[src/rtl/psg_write_sequencer.sv]
// rtl/psg_write_sequencer.sv - two-requester PSG command write sequencer
//
// Purpose:
//   Shares the PSG command write port (address 0x007F, MREQ_N/WR_N strobes,
//   8-bit data) between two byte requesters. Each requester feeds its own
//   small FIFO. A round-robin arbiter picks the next byte. A tone latch byte
//   locks the arbiter to its source so that the following data byte goes out
//   immediately after it. Every byte is strobed for HOLD_CYCLES cycles. The
//   strobe is then followed by GAP_CYCLES idle cycles, so the PSG command
//   decoder can latch and decode it.
//
// Ports:
//   clk, reset               clock; asynchronous active-high reset
//   req0_valid/data/ready    CPU-side byte push handshake
//   req1_valid/data/ready    init/debug loader byte push handshake
//   psg_addr                 0x007F while strobing, else 0x0000
//   psg_mreq_n, psg_wr_n     active-low strobes (registered)
//   psg_data                 byte being written, held through the gap
//   grant_id                 source of the current/last issued byte
//   busy                     sequencer active or any FIFO non-empty

module psg_write_sequencer_fifo #(
  parameter int DEPTH = 4
) (
  input  logic       clk,
  input  logic       reset,
  input  logic       i_push_valid,
  input  logic [7:0] i_push_data,
  output logic       o_push_ready,
  input  logic       i_pop,
  output logic [7:0] o_head,
  output logic       o_empty
);
  localparam int PW = $clog2(DEPTH);
  localparam logic [PW:0] FULL_COUNT = DEPTH[PW:0];

  logic [7:0]    r_mem [DEPTH];
  logic [PW-1:0] r_wr_ptr;
  logic [PW-1:0] r_rd_ptr;
  logic [PW:0]   r_count;
  logic          w_push;

  // Ready comes from the registered count only, so a full FIFO refuses a
  // byte even in the cycle its head is being popped.
  assign o_push_ready = (r_count != FULL_COUNT);
  assign o_empty      = (r_count == '0);
  assign o_head       = r_mem[r_rd_ptr];
  assign w_push       = i_push_valid && o_push_ready;

  always_ff @(posedge clk) begin
    if (w_push) r_mem[r_wr_ptr] <= i_push_data;
  end

  always_ff @(posedge clk or posedge reset) begin
    if (reset) begin
      r_wr_ptr <= '0;
      r_rd_ptr <= '0;
      r_count  <= '0;
    end else begin
      if (w_push) r_wr_ptr <= r_wr_ptr + 1'b1;
      if (i_pop)  r_rd_ptr <= r_rd_ptr + 1'b1;
      case ({w_push, i_pop})
        2'b10:   r_count <= r_count + 1'b1;
        2'b01:   r_count <= r_count - 1'b1;
        default: r_count <= r_count;
      endcase
    end
  end
endmodule

module psg_write_sequencer #(
  parameter int HOLD_CYCLES = 2,
  parameter int GAP_CYCLES  = 12,
  parameter int DEPTH       = 4
) (
  input  logic        clk,
  input  logic        reset,
  input  logic        req0_valid,
  input  logic [7:0]  req0_data,
  output logic        req0_ready,
  input  logic        req1_valid,
  input  logic [7:0]  req1_data,
  output logic        req1_ready,
  output logic [15:0] psg_addr,
  output logic        psg_mreq_n,
  output logic        psg_wr_n,
  output logic [7:0]  psg_data,
  output logic        grant_id,
  output logic        busy
);
  localparam int CNT_MAX = (HOLD_CYCLES > GAP_CYCLES) ? HOLD_CYCLES : GAP_CYCLES;
  localparam int CW      = $clog2(CNT_MAX + 1);
  localparam logic [CW-1:0] HOLD_LOAD = CW'(HOLD_CYCLES - 1);
  localparam logic [CW-1:0] GAP_LOAD  = CW'(GAP_CYCLES - 1);

  typedef enum logic [1:0] {S_IDLE, S_DRIVE, S_GAP} state_t;

  state_t        r_state;
  logic [CW-1:0] r_cnt;
  logic          r_rr;        // requester favoured when both FIFOs hold data
  logic          r_lock;
  logic          r_lock_id;
  logic [15:0]   r_addr;
  logic          r_mreq_n;
  logic          r_wr_n;
  logic [7:0]    r_data;
  logic          r_grant;

  logic          w_empty0;
  logic          w_empty1;
  logic [7:0]    w_head0;
  logic [7:0]    w_head1;
  logic [7:0]    w_head;
  logic          w_elig;
  logic          w_sel;
  logic          w_start;
  logic          w_pop0;
  logic          w_pop1;
  logic          w_tone_latch;

  psg_write_sequencer_fifo #(.DEPTH(DEPTH)) u_fifo0 (
    .clk          (clk),
    .reset        (reset),
    .i_push_valid (req0_valid),
    .i_push_data  (req0_data),
    .o_push_ready (req0_ready),
    .i_pop        (w_pop0),
    .o_head       (w_head0),
    .o_empty      (w_empty0)
  );

  psg_write_sequencer_fifo #(.DEPTH(DEPTH)) u_fifo1 (
    .clk          (clk),
    .reset        (reset),
    .i_push_valid (req1_valid),
    .i_push_data  (req1_data),
    .o_push_ready (req1_ready),
    .i_pop        (w_pop1),
    .o_head       (w_head1),
    .o_empty      (w_empty1)
  );

  // While locked, only the locking requester may go next. The sequencer
  // waits for it and never falls back to the other requester.
  always_comb begin
    w_elig = 1'b0;
    w_sel  = 1'b0;
    if (r_lock) begin
      w_sel  = r_lock_id;
      w_elig = r_lock_id ? !w_empty1 : !w_empty0;
    end else if (!w_empty0 && !w_empty1) begin
      w_elig = 1'b1;
      w_sel  = r_rr;
    end else if (!w_empty0) begin
      w_elig = 1'b1;
      w_sel  = 1'b0;
    end else if (!w_empty1) begin
      w_elig = 1'b1;
      w_sel  = 1'b1;
    end
  end

  assign w_start = (r_state == S_IDLE) && w_elig;
  assign w_pop0  = w_start && !w_sel;
  assign w_pop1  = w_start && w_sel;
  assign w_head  = w_sel ? w_head1 : w_head0;

  // Tone frequency latch bytes (channels 0..2) need a data byte after them.
  // Volume and noise latches are complete on their own.
  assign w_tone_latch = w_head[7] &&
                        ((w_head[6:4] == 3'd0) || (w_head[6:4] == 3'd2) ||
                         (w_head[6:4] == 3'd4));

  assign busy = (r_state != S_IDLE) || !w_empty0 || !w_empty1;

  assign psg_addr   = r_addr;
  assign psg_mreq_n = r_mreq_n;
  assign psg_wr_n   = r_wr_n;
  assign psg_data   = r_data;
  assign grant_id   = r_grant;

  always_ff @(posedge clk or posedge reset) begin
    if (reset) begin
      r_state   <= S_IDLE;
      r_cnt     <= '0;
      r_rr      <= 1'b0;
      r_lock    <= 1'b0;
      r_lock_id <= 1'b0;
      r_addr    <= 16'h0000;
      r_mreq_n  <= 1'b1;
      r_wr_n    <= 1'b1;
      r_data    <= 8'h00;
      r_grant   <= 1'b0;
    end else begin
      case (r_state)
        S_IDLE: begin
          if (w_start) begin
            r_state  <= S_DRIVE;
            r_cnt    <= HOLD_LOAD;
            r_mreq_n <= 1'b0;
            r_wr_n   <= 1'b0;
            r_addr   <= 16'h007F;
            r_data   <= w_head;
            r_grant  <= w_sel;
            if (r_lock) begin
              // Second byte of the pair is out; the pair is complete.
              r_lock <= 1'b0;
            end else begin
              r_rr <= ~w_sel;
              if (w_tone_latch) begin
                r_lock    <= 1'b1;
                r_lock_id <= w_sel;
              end
            end
          end
        end
        S_DRIVE: begin
          if (r_cnt == '0) begin
            r_state  <= S_GAP;
            r_cnt    <= GAP_LOAD;
            r_mreq_n <= 1'b1;
            r_wr_n   <= 1'b1;
            r_addr   <= 16'h0000;
          end else begin
            r_cnt <= r_cnt - 1'b1;
          end
        end
        S_GAP: begin
          if (r_cnt == '0) begin
            r_state <= S_IDLE;
          end else begin
            r_cnt <= r_cnt - 1'b1;
          end
        end
        default: r_state <= S_IDLE;
      endcase
    end
  end
endmodule

[config.mk]
export PLATFORM = ihp-sg13g2
export DESIGN_NAME = psg_write_sequencer
export DESIGN_NICKNAME = d
export VERILOG_FILES = /design/src/rtl/psg_write_sequencer.sv
export SDC_FILE = /design/constraint.sdc
export NUM_CORES = 1
export LEC_CHECK = 0
export BUFFER_PORTS_ARGS = -buffer_cell sg13g2_buf_4
export CAP_MARGIN = 0
export CORE_MARGIN = 20
export CORE_UTILIZATION = 53
export CTS_CLUSTER_DIAMETER = 150
export DETAILED_ROUTE_END_ITERATION = 8
export PLACE_DENSITY = 0.78
export RECOVER_POWER = 50
export SKIP_LAST_GASP = 1
export SYNTH_ARGS = -nofsm -noshare
export SYNTH_HDL_FRONTEND = slang
export SYNTH_SLANG_ARGS = --single-unit
[constraint.sdc]
create_clock -name clk -period 1.2 [get_ports clk]
set_input_delay 0.12 -clock clk [delete_from_list [all_inputs] [get_ports clk]]
set_output_delay 0.12 -clock clk [all_outputs]
set_load 0.005 [all_outputs]
==> results of run 1 <==
## sequential cells by signal, indices dropped and copies added (netlist names), 2 cells and up
signal            flops
u_fifo1.r_wr_ptr      2
r_cnt                 4
r_state               2
u_fifo1.r_count       3
u_fifo0.r_count       3
u_fifo1.r_mem        32
u_fifo0.r_rd_ptr      2
u_fifo0.r_mem        32
psg_data              8
u_fifo0.r_wr_ptr      2
u_fifo1.r_rd_ptr      2
## placed cells by master, fill, tap and decap left out, types with 11 or more instances in the layout
master,instances
inv_1,31
mux2_1,83
dlygate4sd2_1,19
o21ai_1,14
tiehi,64
buf_8,20
xnor2_1,11
dfrbpq_1,95
mux4_1,16
dlygate4sd3_1,16
buf_4,24
nand2_1,13
buf_1,40
## cell families (layout without fill, tap and decap cells)
family,Yosys count,in the layout
flops,98,98
simple gates,60,60
other cells,2,73
buf+inv,62,161
mux,99,99
compound gates,37,37
xor+xnor,15,15
## metrics by stage
step / setup TNS [ns] / setup slack [ns] / power (mW)
global route: -1.622 / -0.06191 / 14.53
CTS: -0.01935 / -0.01354 / 13.94
floorplan: -0.05283 / -0.05283 / 10.75
global placement: -0.02673 / -0.02673 / 11.81
finish: 0 / 0.007970 / 13.86
detailed placement: -0.1161 / -0.04127 / 12.00
## area by class of cell
cell class              count  share of cell area, %
flip-flops and latches     98                  45.53
multi-input cells         211                  31.20
repair buffers            113                  12.94
tie cells                  73                  5.019
clock buffers              17                  3.713
inverters                  17                 0.8766
clock inverters            14                 0.7219
## power by group through the flow
| stage | clock (mW) | combinational (mW) | sequential [mW] |
|---|---|---|---|
| 6_report | 1.85 | 4.61 | 7.40 |
| 5_1_grt | 1.99 | 5.00 | 7.54 |
| 4_1_cts | 1.89 | 4.63 | 7.42 |
| 2_1_floorplan | 0 | 3.63 | 7.12 |
| 3_5_place_dp | 0 | 4.54 | 7.46 |
| 3_3_place_gp | 0 | 4.40 | 7.41 |
## what timing repair did
action,4_1_cts,5_1_grt
hold buffers,16,0
endpoints found under the setup margin,10,48
gates resized for setup,4,11
setup buffers,1,6
hold endpoints to repair,64,0
pin swaps,0,4
## worst register-to-register path: cells and delay by family (launching register included)
| family | cells | stage delay (ns) |
|---|---|---|
| compound gates | 2 | 0.32 |
| simple gates | 2 | 0.23 |
| mux | 1 | 0.20 |
| flops | 1 | 0.18 |
| buf+inv | 1 | 0.15 |
## routing by layer
layer	up-vias	global-route usage [%]	part of all wire, %
Metal1	1642	-	-
Metal2	1396	17.77	57
Metal3	49	9.779	41
Metal4	0	0.06466	1.9
Metal5	-	0	0
## worst max path at each step
stage	from	end	slack (ns)	depth (start not counted)
after CTS	u_fifo1.r_rd_ptr[0]	r_lock_id	-0.01	5
after detailed placement	u_fifo0.r_rd_ptr[0]	r_lock_id	-0.04	5
final	u_fifo0.r_count[1]	r_lock_id	0.008	6
after floorplan	u_fifo0.r_count[2]	r_lock_id	-0.05	8
after global placement	u_fifo0.r_rd_ptr[0]	r_lock_id	-0.03	5
after global routing	u_fifo0.r_count[1]	r_lock_id	-0.06	6
==> impl_metrics.toml, run 1 <==
[synth]
synth-xor-area-share_pct = 2.521
yosysTopAreaCell = "dfrbpq_1"
syn-cell-area_um2 = 8638
synth_ff_type = "dfrbpq_1"
ys_seq_area_share_pct = 55.58
synthMuxAreaShare_pct = 24.49
yosysTopAreaCellShare_pct = 55.58
synth.distinct_cells = 33
synthTopCellsByArea = "dfrbpq_1 56%, mux2_1 17%, mux4_1 7.1%, buf_1 2.3%, xnor2_1 1.8%"
yosysMostFrequentCell = "dfrbpq_1"
synth_compound_area_share_pct = 4.620
synth_top_cells_by_count = "98 x dfrbpq_1, 83 x mux2_1, 27 x buf_1, 17 x inv_1, 16 x mux4_1"
yosysWarnings = 1
syn_inst = 373
synth_comb_area_leader = "multiplexers"
ys_seq_elements = 98
avgSynthCellArea_um2 = 23.16
yosys.area_share.simple_pct = 6.343

[finish]
final_cells = 543
multi_input_area_um2 = 3293
antenna_cells = 0
fin_area_um2 = 10560
final_util_pct = 66.53
area_delta_synth_final_pct = 22.20
final_nets = 551
fillCellCount = 721
regArea_um2 = 4806
drive_above_1_share_pct = 11.97

[timing]
slew_headroom_pct = 90.18
worst_pin_slew_ns = 0.2462
fin_crit_sh_pct = 99.34
report.final.slew_viol_count = 0
min_period_ns = 1.192
fmax_mhz = 838.9
rsz0062_at_grt = "yes"
hold_viol_final = 0
fin_worst_skew_ns = 0.002628
whs_ns = 0.06121
drv_fanout = 1
setup_viol = 0

[floorplan]
rows = 33
io_pins = 50
core-area_um2 = 15870
num_tap_cells = 0
start_util_pct = 54.44
die_w_um = 167.7
dieArea_um2 = 28110
die_h_um = 167.7

[status]
status = "finished with violations"
violations = "fanout limit"

[placement]
place_area_um2 = 9749
place_inst = 490
portBuffers = 40
gp_congestion = 0.5049
dpl.hpwl_um = 10280

[pwr]
intPower_mw = 10.61
ir_worst_vdd_mv = 11.63
switchingPower_mw = 3.250
p_comb_share_pct = 33.3
p_seq_share_pct = 53.3
leakagePower_nw = 406.7
clock_power_share_pct = 13.4
netSwitchingFraction_pct = 23.44
power.density_nw_per_um2 = 1313

[clocking]
path_clk_slew_ns = 0.04
clock-sinks = 98
cts.htree.levels = 4
cts_tree = "built"
root_buffer = "buf_4"
numCtsBuffers = 17
clk_path_buf_depth = 2
clock_latency_ns = 0.34

[global_routing]
antenna_found_initial = 0
track_usage_pct = 6.660
grt_pass1_vias = 3244
grt_max_degree = 17
grt_pass1_wl_um = 21450
grt.overflow.total = 0

[routing]
wl_per_cell_um = 24.84
wl_metal2_um = 7674
drt_first_iter_violations = 167
ant_nets = 0
vias_per_cell = 5.685
first_pass_iters = 4
routed-wl-metal4_um = 253
vias = 3087
wirelength_um = 13490
drc = 0
wl_metal3_um = 5559

[critical_path]
worstPathRequired_ns = 1.42
rr_startpoint = "u_fifo0.r_count[1]"
timing.critical_path.mode_cell = "a221oi_1"
end_kind = "flop"
crit_chain = "or3_1 > a221oi_1 > buf_2 > nand2_2 > a221oi_1 > mux2_1"
crit_type = "reg2reg"
rr_worst_depth = 6
critPathSlowestCell = "mux2_1"
arrival_ns = 1.41
cp_top_family = "compound AO/OA/AOI/OAI gates"
worstReg2RegEnd = "r_lock_id"
rrSetupSlack_ns = 0.008
max_stage_delay_ns = 0.20
crit_fanout = 7
worst-path-buf-inv = 1
cp-start-kind = "flop"

[worst_hold_path]
min_path_cells = 4
min_from = "req1_valid"
min_to = "u_fifo1.r_count[1]"
hp-class = "in2reg"

[flow_run]
max_cap_violations = 0
No activity file was read; power rests on OpenSTA's default activity.
==> run 2: changes to the inputs <==
--- a/config.mk
+++ b/config.mk
@@ -13,6 +13,8 @@
 export DETAILED_ROUTE_END_ITERATION = 8
 export PLACE_DENSITY = 0.78
 export RECOVER_POWER = 50
+export REMOVE_ABC_BUFFERS = 1
+export SETUP_SLACK_MARGIN = 0.05
 export SKIP_LAST_GASP = 1
 export SYNTH_ARGS = -nofsm -noshare
 export SYNTH_HDL_FRONTEND = slang
==> run 2 against run 1 <==
- the flow finishes with violations (fanout limit, setup timing)
- sequential share of layout area fell by 0.83 points
- clock power about the same
- design area is 1.9% higher
- critical path depth unchanged
- worst hold slack better by 0.0043 ns
- global-route usage increased by 0.19 points
- flip-flop and latch count unchanged
- count of clock-buffer cells in the layout stayed put
- largest cell class unchanged
- largest power group unchanged
- highest routed layer unchanged
==> impl_metrics.toml, run 2 (same netlist as run 1, synthesis figures left out) <==
[status]
status = "finished with violations"
violations = "fanout limit, setup timing"

[finish]
final_common_cell = "dfrbpq_1"
final_cell_mix = "93 x dfrbpq_1, 83 x mux2_1, 64 x tiehi, 43 x buf_1, 31 x inv_1"
antenna_cells = 0
final_cells = 551
fillCellCount = 682
final_util_pct = 67.81
final_nets = 559
area_delta_synth_final_pct = 24.55
drive_above_1_share_pct = 14.52

[routing]
first_pass_iters = 4
wirelength_um = 13950
wl_metal3_um = 5815
top_layer_used = "Metal4"
vias_per_cell = 5.584
drt_first_iter_violations = 134
routed-wl-metal4_um = 140
wl_per_cell_um = 25.32
vias = 3077
wl_metal2_um = 7994
drc = 0
ant_nets = 0

[timing]
setup_viol = 2
hold_viol_final = 0
drv_fanout = 1
worst_pin_slew_ns = 0.2298
fin_worst_skew_ns = 0.006664
fin_crit_sh_pct = 102.8
report.final.slew_viol_count = 0
fmax_mhz = 810.8
min_period_ns = 1.233
slew_headroom_pct = 90.83
rsz0062_at_grt = "yes"
fin_ws_ns = -0.03339

[clocking]
root_buffer = "buf_4"
cts_tree = "built"
path_clk_slew_ns = 0.04
clk_path_buf_depth = 2
clock-sinks = 98
clock_latency_ns = 0.34
cts.htree.levels = 4
numCtsBuffers = 17

[placement]
gp_congestion = 0.5124
portBuffers = 40
place_inst = 491
dpl.hpwl_um = 10270

[global_routing]
grt_pass1_vias = 3322
grt_max_degree = 17
antenna_found_initial = 0
grt.overflow.total = 0
track_usage_pct = 6.850
grt_pass1_wl_um = 22000

[floorplan]
num_tap_cells = 0
core-area_um2 = 15870
io_pins = 50
rows = 33
die_h_um = 167.7
start_util_pct = 54.44
die_w_um = 167.7
dieArea_um2 = 28110

[critical_path]
rr_startpoint = "u_fifo1.r_rd_ptr[0]"
crit_chain = "buf_8 > mux4_1 > a21oi_1 > nand2_1 > a221oi_1 > mux2_1"
worst-path-buf-inv = 1
worstPathRequired_ns = 1.42
rr_worst_depth = 6
critPathSlowestCell = "mux4_1"
crit_fanout = 6
crit_type = "reg2reg"
arrival_ns = 1.45
cp_top_family = "multiplexers"
max_stage_delay_ns = 0.23
end_kind = "flop"
cp-start-kind = "flop"
rrSetupSlack_ns = -0.03
worstReg2RegEnd = "r_lock_id"

[worst_hold_path]
min_to = "u_fifo0.r_count[1]"
hp-class = "in2reg"
min_from = "req0_valid"
min_path_cells = 4

[pwr]
leakagePower_nw = 405.0
power.density_nw_per_um2 = 1320
ir_worst_vdd_mv = 21.66

[flow_run]
max_cap_violations = 0
==> run 2: cell types whose count changed in the layout (fill, tap and decap cells not counted), sizes merged <==
cell,delta
dlygate4sd1,-2
buf,+10
==> run 2: tightest hold or removal path, stage by stage <==
cell     delay (ns)
buf_4          0.06
nand2_1        0.03
mux2_1         0.09
xnor2_1        0.06
==> run 2: how the worst max path moves through the flow <==
stage / start / end / slack (ns) / cells after the start
global route: u_fifo1.r_count[1] / r_lock_id / -0.09 / 6
CTS: u_fifo0.r_count[2] / r_lock_id / -0.02 / 6
finish: u_fifo1.r_rd_ptr[0] / r_lock_id / -0.03 / 6
detailed placement: u_fifo0.r_rd_ptr[0] / r_lock_id / -0.03 / 5
floorplan: u_fifo0.r_count[2] / r_lock_id / -0.48 / 5
global placement: u_fifo0.r_rd_ptr[0] / r_lock_id / 0.009 / 5
==> run 2: what timing repair did <==
action | CTS | global route
hold buffers | 16 | 0
hold endpoints to repair | 64 | 0
pin swaps | 4 | 7
endpoints found under the setup margin | 39 | 54
resized for setup | 11 | 20
setup buffers | 3 | 10
==> run 2: layout make-up <==
| type | instances | area, µm² | area share (%) |
|---|---|---|---|
| Tie cell | 73 | 529.8 | 4.924 |
| Clock inverter | 14 | 76.20 | 0.7083 |
| Inverter | 17 | 92.53 | 0.8600 |
| Multi-Input combinational cell | 211 | 3320 | 30.86 |
| Timing Repair Buffer | 121 | 1539 | 14.30 |
| Sequential cell | 98 | 4810 | 44.70 |
| Clock buffer | 17 | 391.9 | 3.642 |
==> run 2: routing by layer <==
| metal | global-route usage [%] | vias to the layer above |
|---|---|---|
| Metal1 | - | 1660 |
| Metal2 | 18.11 | 1393 |
| Metal3 | 10.24 | 24 |
| Metal4 | 0 | 0 |
| Metal5 | 0 | - |
==> run 2: stage by stage <==
| step | setup TNS, ns | hold slack (ns) | worst slack [ns] | cell area, µm² | power [mW] |
|---|---|---|---|---|---|
| after floorplan | -4.419 | 0.2492 | -0.4775 | 8704 | 10.41 |
| after global placement | 0 | 0.2906 | 0.009499 | 9787 | 11.81 |
| after detailed placement | -0.04881 | 0.2956 | -0.02895 | 9787 | 11.97 |
| after CTS | -0.01696 | 0.05268 | -0.01696 | 10620 | 14.13 |
| after global routing | -1.343 | 0.05225 | -0.09193 | 10760 | 14.86 |
| final | -0.04184 | 0.06550 | -0.03339 | 10760 | 14.20 |
==> run 2: where the power goes <==
group / total (mW) / internal, mW / switching, mW
clock: 1.88 / 1.04 / 0.841
combinational: 4.90 / 3.10 / 1.80
sequential: 7.42 / 6.70 / 0.722
total: 14.2 / 10.8 / 3.36
==> run 3: changes to the inputs <==
--- a/config.mk
+++ b/config.mk
@@ -11,9 +11,8 @@
 export CORE_UTILIZATION = 53
 export CTS_CLUSTER_DIAMETER = 150
 export DETAILED_ROUTE_END_ITERATION = 8
-export PLACE_DENSITY = 0.78
+export PLACE_DENSITY = 0.8
 export RECOVER_POWER = 50
-export REMOVE_ABC_BUFFERS = 1
 export SETUP_SLACK_MARGIN = 0.05
 export SKIP_LAST_GASP = 1
 export SYNTH_ARGS = -nofsm -noshare
==> run 3 against run 2 <==
- the run ends with fanout limit unresolved
- clock power hardly changed
- clock skew increased by 0.0019 ns
- non-clock buffer count fell by 3
- routed wire length fell by 0.29%
==> impl_metrics.toml, run 3 (same netlist as run 1, synthesis figures left out) <==
[finish]
fin_area_um2 = 10730
area_delta_synth_final_pct = 24.18
final_common_cell = "dfrbpq_1"
final_util_pct = 67.60
drive_above_1_share_pct = 15.15
final_cell_mix = "88 x dfrbpq_1, 83 x mux2_1, 64 x tiehi, 39 x buf_1, 31 x inv_1"
final_nets = 556
fillCellCount = 685
antenna_cells = 0

[clocking]
clock_latency_ns = 0.35
path_clk_slew_ns = 0.04
cts.htree.levels = 4
root_buffer = "buf_4"
clock-sinks = 98
cts_tree = "built"
clk_path_buf_depth = 2
numCtsBuffers = 17

[global_routing]
grt_pass1_vias = 3244
grt_pass1_wl_um = 21540
track_usage_pct = 6.716
grt.overflow.total = 0
antenna_found_initial = 0
grt_max_degree = 17

[timing]
min_period_ns = 1.193
report.final.slew_viol_count = 0
setup_viol = 0
hold_viol_final = 0
worst_pin_slew_ns = 0.2241
fmax_mhz = 838.3
slew_headroom_pct = 91.06
fin_crit_sh_pct = 99.40
drv_fanout = 1
fin_worst_skew_ns = 0.008568
setup_tns_ns = 0
rsz0062_at_grt = "yes"

[flow_run]
max_cap_violations = 0

[routing]
drt_first_iter_violations = 172
vias_per_cell = 5.664
ant_nets = 0
first_pass_iters = 4
wirelength_um = 13910
vias = 3104
wl_per_cell_um = 25.38
drc = 0

[critical_path]
arrival_ns = 1.42
crit_type = "reg2reg"
cp-start-kind = "flop"
startpoint = "u_fifo1.r_count[1]"
end_kind = "flop"
worstPathRequired_ns = 1.42
rr_startpoint = "u_fifo1.r_count[1]"
crit_fanout = 6

[floorplan]
num_tap_cells = 0
start_util_pct = 54.44
die_h_um = 167.7
io_pins = 50
die_w_um = 167.7
core-area_um2 = 15870
dieArea_um2 = 28110
rows = 33

[status]
violations = "fanout limit"
status = "finished with violations"

[placement]
portBuffers = 40
dpl.hpwl_um = 10190
place_area_um2 = 9772
gp_congestion = 0.4996

[pwr]
p_seq_share_pct = 52.6
intPower_mw = 10.80
clock_power_share_pct = 13.1
power.total_mw = 14.12
switchingPower_mw = 3.318
leakagePower_nw = 406.0
netSwitchingFraction_pct = 23.49
power.density_nw_per_um2 = 1317
p_comb_share_pct = 34.3
ir_worst_vdd_mv = 13.42

[worst_hold_path]
hp-class = "in2reg"
min_from = "req0_valid"
## run 3: cell count changes in the layout (fill, tap and decap cells not counted), sizes merged
| cell | before | now |
|---|---|---|
| buf | 103 | 100 |
## run 3: worst paths after layout
kind | end | cells past startpoint | slack (ns)
worst max-delay path | r_lock_id | 6 | 0.007
worst min register to register | grant_id | 2 | 0.30
max in group asynchronous | u_fifo1.r_rd_ptr[0] | 3 | 0.63
worst min-delay path | u_fifo0.r_count[1] | 4 | 0.07
min in group asynchronous | r_lock | 2 | 0.29
worst max register to register | r_lock_id | 6 | 0.007
## run 3: final cells by class
class | count | area, µm² | area share (%)
Sequential cell | 98 | 4819 | 44.93
Clock inverter | 14 | 76.20 | 0.7104
Multi-Input combinational cell | 211 | 3308 | 30.84
Tie cell | 73 | 529.8 | 4.939
Clock buffer | 17 | 391.9 | 3.654
Inverter | 17 | 92.53 | 0.8627
Timing Repair Buffer | 118 | 1510 | 14.07
## run 3: stage by stage
stage / std cells / setup slack (ns) / hold WS [ns]
6_report: 548 / 0.007148 / 0.06534
3_3_place_gp: 489 / 0.001403 / 0.2913
4_1_cts: 539 / 0.01199 / 0.04972
5_1_grt: 548 / -0.06583 / 0.04636
3_5_place_dp: 489 / -0.02494 / 0.2972
2_1_floorplan: 444 / -0.05283 / 0.2492
## run 3: layer usage
metal,vias up,wire [µm],global-route usage (%)
Metal2,1390,7951,17.80
Metal1,1656,-,-
Metal4,0,338,0
Metal3,58,5620,10.00
Metal5,-,0,0
## run 3: power groups by stage
stage / clock network (mW) / logic, mW / registers, mW
2_1_floorplan: 0 / 3.63 / 7.12
3_3_place_gp: 0 / 4.41 / 7.41
4_1_cts: 1.89 / 4.69 / 7.44
3_5_place_dp: 0 / 4.54 / 7.46
5_1_grt: 2.01 / 5.21 / 7.56
6_report: 1.85 / 4.84 / 7.43
## run 3: what timing repair did
action / CTS / global route
hold buffers: 16 / 0
endpoints found under the setup margin: 19 / 87
hold endpoints to repair: 62 / 0
pin swaps: 2 / 11
resized for setup: 12 / 25
setup buffers: 3 / 9
## run 3: critical path: stages (launching register included)
cell	delay, ns
dfrbpq_2	0.19
nor3_2	0.13
a221oi_1	0.11
buf_2	0.12
or2_2	0.13
a221oi_1	0.19
mux2_1	0.20
